[src/rtl/coef_block_assembler_if.sv]
// Symbol stream from the entropy decoder into coef_block_assembler.
// The producer drives the run/value/EOB symbol and the assembler answers with sym_ready.
interface coef_block_assembler_if;
  logic        sym_valid;
  logic        sym_ready;
  logic [3:0]  sym_run;
  logic [11:0] sym_val;
  logic        sym_eob;
  logic [1:0]  sym_channel;

  modport master (
    output sym_valid, sym_run, sym_val, sym_eob, sym_channel,
    input  sym_ready
  );

  modport slave (
    input  sym_valid, sym_run, sym_val, sym_eob, sym_channel,
    output sym_ready
  );
endinterface

[src/rtl/coef_block_assembler.sv]
// Assembles zigzag run/value symbols into a dequantized 8x8 block for the 2D IDCT,
// publishing each finished block as a one-cycle block_valid pulse spaced by MIN_GAP.
module coef_block_assembler #(
  parameter int MIN_GAP = 2
) (
  input  logic                    clk,
  input  logic                    rst,
  coef_block_assembler_if.slave   sym,
  input  logic                    q_wr_en,
  input  logic [5:0]              q_wr_addr,
  input  logic [7:0]              q_wr_data,
  output logic                    block_valid,
  output logic [1:0]              block_channel,
  output logic [7:0][7:0][11:0]   block_out,
  output logic                    q_err
);

  localparam int HOLD_W = (MIN_GAP > 2) ? $clog2(MIN_GAP - 1) : 1;
  localparam logic [HOLD_W-1:0] HOLD_INIT = HOLD_W'((MIN_GAP > 1) ? MIN_GAP - 2 : 0);

  // Zigzag index -> natural index (row*8 + col).
  localparam int ZZ_TO_NAT [64] = '{
     0,  1,  8, 16,  9,  2,  3, 10, 17, 24, 32, 25, 18, 11,  4,  5,
    12, 19, 26, 33, 40, 48, 41, 34, 27, 20, 13,  6,  7, 14, 21, 28,
    35, 42, 49, 56, 57, 50, 43, 36, 29, 22, 15, 23, 30, 37, 44, 51,
    58, 59, 52, 45, 38, 31, 39, 46, 53, 60, 61, 54, 47, 55, 62, 63
  };

  typedef enum logic {FILL, HOLD} state_e;

  state_e                 state_q, state_d;
  logic [HOLD_W-1:0]      hold_q, hold_d;
  logic                   sym_ready_q, sym_ready_d;
  logic [6:0]             idx_q, idx_d;
  logic                   started_q, started_d;
  logic [1:0]             chan_q, chan_d;
  logic [7:0][7:0][11:0]  work_q, work_d;
  logic [63:0][7:0]       q_tab_q, q_tab_d;
  logic [7:0][7:0][11:0]  block_out_q, block_out_d;
  logic [1:0]             block_channel_q, block_channel_d;
  logic                   block_valid_q, block_valid_d;
  logic                   q_err_q, q_err_d;

  logic                   accept, first_sym, is_write, overrun, done;
  logic [6:0]             p;
  logic [5:0]             nat;
  logic signed [20:0]     prod;
  logic [11:0]            deq;
  logic [7:0][7:0][11:0]  work_wr;

  // Symbol decode and dequantization.
  always_comb begin
    accept    = sym.sym_valid && sym_ready_q;
    p         = idx_q + {3'b000, sym.sym_run};
    overrun   = (p > 7'd63);
    is_write  = accept && !sym.sym_eob && !overrun;
    done      = accept && (sym.sym_eob || (p >= 7'd63));
    first_sym = accept && (idx_q == 7'd0) && !started_q;
    nat       = 6'(ZZ_TO_NAT[p[5:0]]);
    prod      = $signed(sym.sym_val) * $signed({1'b0, q_tab_q[p[5:0]]});
    if (prod > 21'sd2047)       deq = 12'h7ff;
    else if (prod < -21'sd2048) deq = 12'h800;
    else                        deq = prod[11:0];
  end

  // NOTE: every signal written here gets a default first, so no path leaves it unassigned (no latch).
  always_comb begin
    work_wr = work_q;
    if (is_write) work_wr[nat[5:3]][nat[2:0]] = deq;

    q_tab_d = q_tab_q;
    if (q_wr_en) q_tab_d[q_wr_addr] = q_wr_data;

    chan_d          = first_sym ? sym.sym_channel : chan_q;
    started_d       = done ? 1'b0 : (accept ? 1'b1 : started_q);
    idx_d           = done ? 7'd0 : (is_write ? p + 7'd1 : idx_q);
    work_d          = done ? '0 : work_wr;
    block_out_d     = done ? work_wr : block_out_q;
    block_channel_d = done ? chan_d : block_channel_q;
    block_valid_d   = done;
    q_err_d         = accept && !sym.sym_eob && overrun;
  end

  // Spacing FSM: HOLD keeps sym_ready low for MIN_GAP-1 cycles after a completion.
  always_comb begin
    state_d = state_q;
    hold_d  = hold_q;
    case (state_q)
      FILL: begin
        if (done && (MIN_GAP > 1)) begin
          state_d = HOLD;
          hold_d  = HOLD_INIT;
        end
      end
      HOLD: begin
        if (hold_q == '0) state_d = FILL;
        else              hold_d  = hold_q - 1'b1;
      end
      default: state_d = FILL;
    endcase
    sym_ready_d = (state_d == FILL);
  end

  // NOTE: state updates use non-blocking assignments so every flop samples pre-edge values.
  always_ff @(posedge clk or negedge rst) begin
    if (!rst) begin
      state_q         <= FILL;
      hold_q          <= '0;
      sym_ready_q     <= 1'b0;
      idx_q           <= 7'd0;
      started_q       <= 1'b0;
      chan_q          <= 2'd0;
      // NOTE: the work array and quant table are flop arrays with defined reset contents
      // (zeros / identity), not RAMs, so they are reset here like any other state.
      work_q          <= '0;
      q_tab_q         <= {64{8'd1}};
      block_out_q     <= '0;
      block_channel_q <= 2'd0;
      block_valid_q   <= 1'b0;
      q_err_q         <= 1'b0;
    end else begin
      state_q         <= state_d;
      hold_q          <= hold_d;
      sym_ready_q     <= sym_ready_d;
      idx_q           <= idx_d;
      started_q       <= started_d;
      chan_q          <= chan_d;
      work_q          <= work_d;
      q_tab_q         <= q_tab_d;
      block_out_q     <= block_out_d;
      block_channel_q <= block_channel_d;
      block_valid_q   <= block_valid_d;
      q_err_q         <= q_err_d;
    end
  end

  assign sym.sym_ready   = sym_ready_q;
  assign block_out       = block_out_q;
  assign block_channel   = block_channel_q;
  assign block_valid     = block_valid_q;
  assign q_err           = q_err_q;

endmodule
[src/flat_wrapper.sv]
// flat-port wrapper written by rule: the top's interface ports become plain ports
module coef_block_assembler_flat 
#(
  parameter int MIN_GAP = 2
)
  (clk, rst, q_wr_en, q_wr_addr, q_wr_data, block_valid, block_channel, block_out, q_err, sym_sym_valid, sym_sym_run, sym_sym_val, sym_sym_eob, sym_sym_channel, sym_sym_ready);
  coef_block_assembler_if sym_i ();
  input  logic clk;
  input  logic rst;
  input  logic q_wr_en;
  input  logic [5:0] q_wr_addr;
  input  logic [7:0] q_wr_data;
  output logic block_valid;
  output logic [1:0] block_channel;
  output logic [7:0][7:0][11:0] block_out;
  output logic q_err;
  input wire logic [$bits(sym_i.sym_valid)-1:0] sym_sym_valid;
  input wire logic [$bits(sym_i.sym_run)-1:0] sym_sym_run;
  input wire logic [$bits(sym_i.sym_val)-1:0] sym_sym_val;
  input wire logic [$bits(sym_i.sym_eob)-1:0] sym_sym_eob;
  input wire logic [$bits(sym_i.sym_channel)-1:0] sym_sym_channel;
  output wire logic [$bits(sym_i.sym_ready)-1:0] sym_sym_ready;
  assign sym_i.sym_valid = sym_sym_valid;
  assign sym_i.sym_run = sym_sym_run;
  assign sym_i.sym_val = sym_sym_val;
  assign sym_i.sym_eob = sym_sym_eob;
  assign sym_i.sym_channel = sym_sym_channel;
  assign sym_sym_ready = sym_i.sym_ready;
  coef_block_assembler #(.MIN_GAP(MIN_GAP)) u_core (.clk(clk), .rst(rst), .sym(sym_i), .q_wr_en(q_wr_en), .q_wr_addr(q_wr_addr), .q_wr_data(q_wr_data), .block_valid(block_valid), .block_channel(block_channel), .block_out(block_out), .q_err(q_err));
endmodule
[config.mk]
export PLATFORM = asap7
export DESIGN_NAME = coef_block_assembler_flat
export DESIGN_NICKNAME = d
export VERILOG_FILES = /design/src/rtl/coef_block_assembler_if.sv /design/src/rtl/coef_block_assembler.sv /design/src/flat_wrapper.sv
export SDC_FILE = /design/constraint.sdc
export NUM_CORES = 2
export LEC_CHECK = 0
export ABC_AREA = 1
export BUFFER_PORTS_ARGS = -buffer_cell BUFx2_ASAP7_75t_R
export CAP_MARGIN = 30
export CORE_ASPECT_RATIO = 1.5
export CORE_MARGIN = 1
export CORE_UTILIZATION = 61
export CORNER = BC
export DETAILED_ROUTE_END_ITERATION = 8
export PLACE_DENSITY = 0.89
export SLEW_MARGIN = 20
export SYNTH_ARGS = -nofsm -noshare
export SYNTH_HDL_FRONTEND = slang
export SYNTH_SLANG_ARGS = --single-unit
[constraint.sdc]
# times in ps, capacitances in fF
create_clock -name clk -period 1180 [get_ports clk]
set_clock_uncertainty 5 [all_clocks]
set_input_delay 59 -clock clk [delete_from_list [all_inputs] [get_ports clk]]
set_output_delay 59 -clock clk [all_outputs]
set_load 2 [all_outputs]
[asap7_excerpts/config.mk]
# Some lines of asap7/config.mk
# A value set with ?= is a default, which the design's own settings replace.
export DONT_USE_CELLS          = *x1p*_ASAP7* *xp*_ASAP7*
export DONT_USE_CELLS          += SDF* ICG*
export MIN_ROUTING_LAYER       ?= M2
export MIN_CLK_ROUTING_LAYER   ?= M4
export MAX_ROUTING_LAYER       ?= M7
[asap7_excerpts/tech.lef]
# Some lines of asap7/lef/asap7_tech_1x_201209.lef
LAYER M1
  TYPE ROUTING ;
  DIRECTION VERTICAL ;
  PITCH 0.036 ;
  WIDTH 0.018 ;
END M1
LAYER M2
  TYPE ROUTING ;
  DIRECTION HORIZONTAL ;
  WIDTH 0.018 ;
  PITCH 0.045 0.036 ;
END M2
LAYER M3
  TYPE ROUTING ;
  DIRECTION VERTICAL ;
  PITCH 0.036 ;
  WIDTH 0.018 ;
END M3
LAYER M4
  TYPE ROUTING ;
  DIRECTION HORIZONTAL ;
  PITCH 0.048 ;
  WIDTH 0.024 ;
END M4
LAYER M5
  TYPE ROUTING ;
  DIRECTION VERTICAL ;
  PITCH 0.048 ;
  WIDTH 0.024 ;
END M5
LAYER M6
  TYPE ROUTING ;
  DIRECTION HORIZONTAL ;
  PITCH 0.064 ;
  WIDTH 0.032 ;
END M6
LAYER M7
  TYPE ROUTING ;
  DIRECTION VERTICAL ;
  PITCH 0.064 ;
  WIDTH 0.032 ;
  TYPE ROUTING ;
  DIRECTION VERTICAL ;
END M7
# Some lines of asap7/lef/asap7sc7p5t_28_R_1x_220121a.lef
SITE asap7sc7p5t
  CLASS CORE ;
  SIZE 0.054 BY 0.270 ;
END asap7sc7p5t
[asap7_excerpts/setRC.tcl]
# Some lines of asap7/setRC.tcl
# kohm/um and fF/um, for estimates until the routed wires are extracted.
set_layer_rc -layer M2 -resistance 4.62311E-02 -capacitance 1.84542E-01
set_layer_rc -layer M3 -resistance 3.63251E-02 -capacitance 1.53955E-01
set_layer_rc -layer M4 -resistance 2.03083E-02 -capacitance 1.89434E-01
set_layer_rc -layer M5 -resistance 1.93005E-02 -capacitance 1.71593E-01
set_layer_rc -layer M6 -resistance 1.18619E-02 -capacitance 1.76146E-01
set_layer_rc -layer M7 -resistance 1.25311E-02 -capacitance 1.47030E-01
set_wire_rc -signal -resistance 3.23151E-02 -capacitance 1.73323E-01
set_wire_rc -clock -resistance 5.13971E-02 -capacitance 1.44549E-01
[asap7_excerpts/cells.lib]
/* Excerpt of the cell library that the flow read, with its values unchanged. Cells: for some kinds
   of gate, the type with the most instances after synthesis. It also covers part of the worst setup
   path after synthesis. Some of that path's arcs have their delay table, in full. The other tables
   are samples, cut to their first index points. Units and nominal conditions, the same in each
   file, are given once. Other cells, attributes and tables are omitted. */
/* asap7/lib/NLDM/asap7sc7p5t_AO_RVT_FF_nldm_211120.lib.gz */
library (asap7sc7p5t_AO_RVT_FF_nldm_211120) {
  delay_model : table_lookup;
  capacitive_load_unit (1,ff);
  leakage_power_unit : "1pW";
  time_unit : "1ps";
  voltage_unit : "1V";
  nom_temperature : 0;
  nom_voltage : 0.77;
  operating_conditions (PVT_0P77V_0C) {
    process : 1;
    temperature : 0;
    voltage : 0.77;
  }
  cell (AOI21x1_ASAP7_75t_R) {
    area : 0.11664;
    leakage_power () {
      value : 80.7926;
    }
    pin (Y) {
      direction : output;
      function : "(!A1 * !B) + (!A2 * !B)";
      max_capacitance : 23.04;
    }
    pin (A1) {
      direction : input;
      capacitance : 1.23979;
    }
    pin (A2) {
      direction : input;
      capacitance : 1.08977;
    }
    pin (B) {
      direction : input;
      capacitance : 1.24162;
    }
  }
}
/* asap7/lib/NLDM/asap7sc7p5t_INVBUF_RVT_FF_nldm_220122.lib.gz */
library (asap7sc7p5t_INVBUF_RVT_FF_nldm_211120) {
  lu_table_template (delay_template_7x7_x1) {
    variable_1 : input_net_transition;
    variable_2 : total_output_net_capacitance;
  }
  cell (BUFx2_ASAP7_75t_R) {
    area : 0.0729;
    leakage_power () {
      value : 86.9786;
    }
    pin (Y) {
      direction : output;
      function : "A";
      max_capacitance : 92.16;
    }
    pin (A) {
      direction : input;
      capacitance : 0.577042;
    }
  }
  cell (BUFx3_ASAP7_75t_R) {
    area : 0.08748;
    pin (Y) {
      direction : output;
      function : "A";
      max_capacitance : 92.16;
      timing () {
        related_pin : "A";
        timing_sense : positive_unate;
        timing_type : combinational;
        cell_rise (delay_template_7x7_x1) {
          index_1 ("5, 10, 20, 40, 80, 160, 320");
          index_2 ("1.44, 2.88, 5.76, 11.52, 23.04, 46.08, 92.16");
          values ( \
            "11.5991, 13.2707, 16.1685, 21.4832, 31.7658, 52.1587, 92.8633", \
            "13.1278, 14.7776, 17.6644, 22.9715, 33.2555, 53.6453, 94.3518", \
            "15.8255, 17.495, 20.3944, 25.6585, 35.9459, 56.3511, 97.0527", \
            "19.397, 21.1285, 24.0605, 29.4169, 39.6587, 60.0748, 100.767", \
            "24.01, 25.8579, 28.8689, 34.2457, 44.549, 64.9698, 105.804", \
            "29.7434, 31.8028, 35.0564, 40.4207, 50.6544, 71.1613, 111.883", \
            "36.184, 38.5544, 42.1955, 48.0169, 58.3653, 78.6883, 119.356" \
          );
        }
      }
    }
    pin (A) {
      direction : input;
      capacitance : 0.693513;
    }
  }
  cell (INVx1_ASAP7_75t_R) {
    area : 0.04374;
    leakage_power () {
      value : 32.6162;
    }
    pin (Y) {
      direction : output;
      function : "!A";
      max_capacitance : 46.08;
      timing () {
        related_pin : "A";
        timing_sense : negative_unate;
        timing_type : combinational;
        cell_fall (delay_template_7x7_x1) {
          index_1 ("5, 10, 20, 40, 80, 160, 320");
          index_2 ("0.72, 1.44, 2.88, 5.76, 11.52, 23.04, 46.08");
          values ( \
            "4.69356, 6.37879, 9.72935, 16.3992, 29.7051, 56.2699, 109.458", \
            "5.91043, 7.93671, 11.3697, 17.9746, 31.2557, 57.8164, 110.967", \
            "7.4414, 10.1602, 14.3589, 21.2492, 34.4354, 61.0358, 114.182", \
            "9.35102, 13.0167, 18.6943, 27.2499, 40.9069, 67.4718, 120.526", \
            "11.6061, 16.525, 24.021, 35.6269, 53.035, 80.1167, 133.667", \
            "14.0438, 20.6049, 30.6629, 45.8437, 69.4384, 104.651, 159.314", \
            "15.9662, 24.7547, 38.2493, 58.9832, 90.5531, 137.12, 207.424" \
          );
        }
      }
    }
    pin (A) {
      direction : input;
      capacitance : 0.683716;
    }
  }
}
/* asap7/lib/NLDM/asap7sc7p5t_SIMPLE_RVT_FF_nldm_211120.lib.gz */
library (asap7sc7p5t_SIMPLE_RVT_FF_nldm_250407) {
  power_lut_template (power_template_7x7) {
    variable_1 : input_transition_time;
    variable_2 : total_output_net_capacitance;
  }
  cell (NOR2x1_ASAP7_75t_R) {
    area : 0.08748;
    cell_leakage_power : 45.8729;
    leakage_power () {
      value : 45.8729;
    }
    pin (Y) {
      direction : output;
      function : "(!A * !B)";
      max_capacitance : 46.08;
      internal_power () {
        related_pin : "B";
        rise_power (power_template_7x7) {
          index_1 ("5, 10");
          index_2 ("0.72, 1.44, 2.88");
          values ( \
            "0.582777, 0.596245, 0.607077", \
            "0.567803, 0.578972, 0.593691" \
          );
        }
      }
    }
    pin (A) {
      direction : input;
      capacitance : 1.08944;
    }
    pin (B) {
      direction : input;
      capacitance : 1.10419;
    }
  }
}
/* asap7/lib/NLDM/asap7sc7p5t_SEQ_RVT_FF_nldm_220123.lib */
library (asap7sc7p5t_SEQ_RVT_FF_nldm_220123) {
  power_lut_template (passive_power_template_7x1) {
    variable_1 : input_transition_time;
  }
  cell (DFFASRHQNx1_ASAP7_75t_R) {
    area : 0.37908;
    leakage_power () {
      value : 190.671;
    }
    pin (QN) {
      direction : output;
      function : "IQN";
      max_capacitance : 46.08;
    }
    pin (CLK) {
      direction : input;
      capacitance : 0.503152;
      internal_power () {
        when : "(!D * !RESETN * !SETN * !QN)";
        rise_power (passive_power_template_7x1) {
          index_1 ("5, 10, 20");
          values ( \
            "0.3345, 0.32966, 0.324972" \
          );
        }
      }
    }
    pin (D) {
      direction : input;
      capacitance : 0.623429;
    }
    pin (RESETN) {
      direction : input;
      capacitance : 0.802909;
    }
    pin (SETN) {
      direction : input;
      capacitance : 1.16446;
    }
    ff (IQN,IQNN) {
      clear : "!SETN";
      clocked_on : "CLK";
      next_state : "!D";
      preset : "!RESETN";
    }
  }
}
# Cells and area after synthesis, for the excerpt's cell types
synth_cells_by_type:
  columns: ["cell", "n", "area_um2"]
  rows:
  - ["NOR2x1", 2865, 250.630]
  - ["DFFASRHQNx1", 2064, 782.421]
  - ["AOI21x1", 1694, 197.588]
  - ["INVx1", 1422, 62.198]
  - ["BUFx2", 574, 41.845]
  - ["BUFx3", 30, 2.624]
  - ["other types (37)", 2135, 238.310]
  - ["total", 10784, 1575.617]

# Worst setup path after synthesis, arc by arc
# Ideal clock, no wire load.
synth_path_start:
  kind: "input -> register"
  port_arrival_ps: 59.0
synth_arcs:
  columns: ["cell", "arc", "edge_in_out", "in_slew_ps", "fanout", "load_fF", "arc_delay_ps", "out_arrival_ps"]
  rows:
  - ["BUFx4f", "A->Y", "fall->fall", 0.0, 5, 6.38, 13.7, 72.7]
  - ["NAND2x2", "A->Y", "fall->rise", 11.2, 8, 7.14, 17.6, 90.3]
  - ["BUFx2", "A->Y", "rise->rise", 26.9, 10, 11.69, 32.8, 123.1]
  - ["INVx1", "A->Y", "rise->fall", 37.6, 1, 1.65, 13.5, 136.6]
  - ["FAx1", "CI->SN", "fall->fall", 16.6, 3, 3.37, 63.0, 199.6]
  - ["INVx1", "A->Y", "fall->rise", 53.1, 2, 1.66, 18.2, 217.8]
  - ["BUFx2", "A->Y", "rise->rise", 22.2, 10, 10.57, 30.4, 248.2]
  - ["NOR2x2", "A->Y", "rise->fall", 34.2, 10, 12.29, 29.1, 277.3]
  - ["INVx3", "A->Y", "fall->rise", 38.9, 6, 6.51, 18.1, 295.4]
  - ["BUFx3", "A->Y", "rise->rise", 22.3, 10, 11.32, 25.9, 321.3]
  - ["BUFx3", "A->Y", "rise->rise", 25.8, 10, 9.30, 24.7, 346.0]
  - ["OAI22x1", "A1->Y", "rise->fall", 21.9, 1, 0.53, 10.9, 356.9]
  - ["[... 18 more ...]", null, null, null, null, null, null, null]
  - ["AOI21x1", "A2->Y", "rise->fall", 24.8, 1, 1.09, 9.7, 829.8]
  - ["AOI21x1", "A2->Y", "fall->rise", 13.5, 2, 1.84, 12.5, 842.3]
  - ["XOR2x2", "A->Y", "rise->rise", 16.9, 1, 1.08, 26.1, 868.4]
  - ["NAND2x1", "B->Y", "rise->fall", 8.0, 1, 1.10, 6.7, 875.0]
  - ["NOR2x1", "B->Y", "fall->rise", 8.5, 1, 1.09, 8.0, 883.0]
  - ["AOI21x1", "A2->Y", "rise->fall", 10.5, 2, 2.41, 10.6, 893.6]
  - ["BUFx6f", "A->Y", "fall->fall", 16.8, 10, 10.79, 19.5, 913.1]
  - ["OAI21x1", "A2->Y", "fall->rise", 12.8, 1, 1.33, 11.0, 924.0]
  - ["BUFx6f", "A->Y", "rise->rise", 18.2, 10, 19.97, 23.4, 947.5]
  - ["BUFx12f", "A->Y", "rise->rise", 23.7, 10, 10.89, 18.1, 965.6]
  - ["AOI21x1", "A2->Y", "rise->fall", 10.4, 2, 2.19, 10.1, 975.7]
  - ["AOI21x1", "A2->Y", "fall->rise", 17.2, 1, 0.62, 9.8, 985.5]
synth_capture:
  arrival_ps: 985.5
  required_ps: 1159.8
  path_slack_ps: 174.4

==> metrics.txt <==
IO Port Bufs=809; wire per inst=2.817 um; Die W=43.50 um; most common cell after layout, fill and taps aside=NOR2x1; cell mode on critical path=AOI21x1; dpl hpwl=28,250 um; synth top area cells=DFFASRHQNx1, NOR2x1, AOI21x1, INVx1, AO21x1; M3 Wirelength=21,190 um; slowest cell on the critical path=FAx1; n_diodes=0; Setup CP Type=reg2reg; total core area=0.002572 mm2; final hold violations=0; Via density=7.627; # fillers=11,180; Yosys reg bits=2,064; leading cell types in the layout, fill and taps excluded=NOR2x1, DFFASRHQNx1, TIEHIx1, AOI21x1, INVx1; DR DRC count=0; final setup vio count=0; wire length on M4=6256 um; post-synth top area cell=DFFASRHQNx1; Multi-input gate area=656.4 um2; Max-Cap Viols=0; mean post-synth cell area=0.1461 um2; vias in the first global route=95,110; Rows=230; CP required=1243 ps; outcome=complete, but fails checks; fin crit period=1130 ps; Skew-Pair Late Insertion Delay=95 ps; kind of end point of the critical path=flip-flop; fin nets=13,420; total CTS buffers=94; Final GP Congestion=0.6387; final wirelength=39,350 um; Area Overhead vs Synth=12.36%; Slew HR=-5.715%; Overall Global Routing Usage=16.47%; synth warn=1; CTS Buffer Depth=3; Vias=106,600; die area=0.002794 mm2; Mapped Area=0.001576 mm2; CTS clk-pin slew, worst paths=17 ps; Max Fanout on Critical Path=28; router iterations before antenna repair=5; Yosys top cell area share=49.66%; CTS tree=built; Setup TNS=0 ps; H-tree Lvls=3; violated checks=max-slew violations; startpoint type of the worst setup path=flip-flop; M2 WL=10,330 um; I/O Pins=810; fmax=884.7 MHz; post-route clock period utilization=95.79%; GRT overflow=0; share of layout cells above drive strength 1=12.98%; Worst-Margin Slew=338.3 ps; initial core utilization=61.26%; critical path's largest stage delay=120 ps; post-synthesis sequential area ratio=49.66%; unrepaired setup endpoints after global routing=false; Arrival @ worst endpoint=1193 ps; Hold Path Class=in2async; Gate Count Post-Synth=10,780; Final Max Tran Viols=29; clk sink count=2,064; # Post-CTS Setup Buffers=0; post-synthesis cell type count=43; post-route ant nets=0; root buffer cell=BUFx16f; Post-CTS Hold Fix Bufs=44; Die Span Y=64.24 um; drt initial violations=2,761; Sequential cell area=782.4 um2; pin count of the biggest net entering global routing=129; first-pass GRT wire length=57,670 um
-- sequential cells by signal, indices dropped and copies added (netlist names) --
register              flops
u_core.block_channel      2
u_core.block_out        768
u_core.block_valid        1
u_core.chan_q             2
u_core.idx_q              7
u_core.q_err              1
u_core.q_tab_q          512
u_core.started_q          1
u_core.state_q            1
u_core.sym.sym_ready      1
u_core.work_q           768
-- Yosys cell counts --
cell type,instances
AO32x1,12
OA22x2,2
AO221x1,9
INVx1,1422
XNOR2x1,1
NAND3x1,7
MAJx2,1
BUFx4,10
FAx1,66
DFFASRHQNx1,2064
NOR2x1,2865
BUFx3,30
INVx3,3
BUFx6f,37
TIEHIx1,1
AO22x1,19
XOR2x1,1
OAI22x1,49
NOR2x2,4
AND3x1,40
BUFx2,574
OAI21x1,297
XOR2x2,56
OA21x2,179
XNOR2x2,19
INVx2,4
AND4x1,1
AO21x1,590
OR2x2,1
NAND2x1,349
AND5x1,3
BUFx5,50
AOI21x1,1694
BUFx4f,14
AOI22x1,99
NOR3x1,6
OR4x1,5
NAND2x2,5
OA211x2,7
AOI221x1,1
INVx4,1
AND2x2,126
BUFx12f,60
-- path summary, 6_finish.rpt --
check	from	to	slack, ps	cells after the start
hold / removal	rst	u_core.block_out[690]$_DFFE_PN0P_	16	5
max in group asynchronous	rst	u_core.block_out[457]$_DFFE_PN0P_	884	8
hold reg to reg	u_core.work_q[584]$_DFF_PN0_	u_core.block_out[584]$_DFFE_PN0P_	34	3
setup reg to reg	u_core.idx_q[0]$_DFFE_PN0P_	u_core.block_out[202]$_DFFE_PN0P_	50	37
setup / recovery	u_core.idx_q[0]$_DFFE_PN0P_	u_core.block_out[202]$_DFFE_PN0P_	50	37
min in group clk	q_wr_data[0]	u_core.q_tab_q[40]$_DFFE_PN1P_	20	4
-- metal layers --
metal / vias to the layer above / share of wire [%] / track usage [%]
M1: 36340 / - / -
M2: 59620 / 26 / 35.21
M3: 9593 / 54 / 36.88
M4: 959 / 16 / 4.438
M5: 31 / 3.9 / 3.936
M6: 8 / 0.074 / 0.004401
M7: - / 0.053 / 0.07458
-- critical path, delay by kind of cell (launching register included) --
kind / cells / cell delay (ps)
buffers and inverters: 11 / 232
and+or+nand+nor: 9 / 177
DFF: 1 / 63
adders and majority gates: 4 / 296
xor gates and xnor gates: 1 / 38
AOI/OAI and AO/OA: 12 / 217
-- kinds of logic (layout without fill, tap and decap cells) --
| kind of cell | after synthesis | after routing | share of synthesized area (%) |
|---|---|---|---|
| and+or+nand+nor | 3412 | 3412 | 19.05 |
| AOI/OAI and AO/OA | 2958 | 2958 | 20.96 |
| adders and majority gates | 67 | 67 | 0.8634 |
| DFF | 2064 | 2064 | 49.66 |
| xor gates and xnor gates | 77 | 77 | 0.7856 |
| buffers and inverters | 2205 | 2752 | 8.684 |
| other | 1 | 2064 | 0.002776 |
-- metrics by stage --
step	instances	hold WS [ps]	utilization, %	worst slack, ps	cell area (um2)
after floorplan	12850	28.21	-	174.4	1666
after global placement	13660	33.53	65.66	53.14	1689
after detailed placement	13710	35.30	66.15	55.88	1702
after CTS	13920	0.6914	68.40	60.91	1759
after global routing	13970	11.94	68.83	12.19	1770
final	13970	16.12	68.83	49.73	1770
-- final cells by class --
class                      instances  area share [%]
clock inverter                    37          0.3319
sequential                      2064           44.20
tie                             2064           5.100
inverter                        1430           3.551
multi-input combinational       6514           37.08
clock buffer                     136           2.738
tap                              576          0.9488
timing repair buffer            1149           6.054
Power is not shown: default switching activity piles up to over one toggle a cycle in this logic, so the estimate is an artifact.
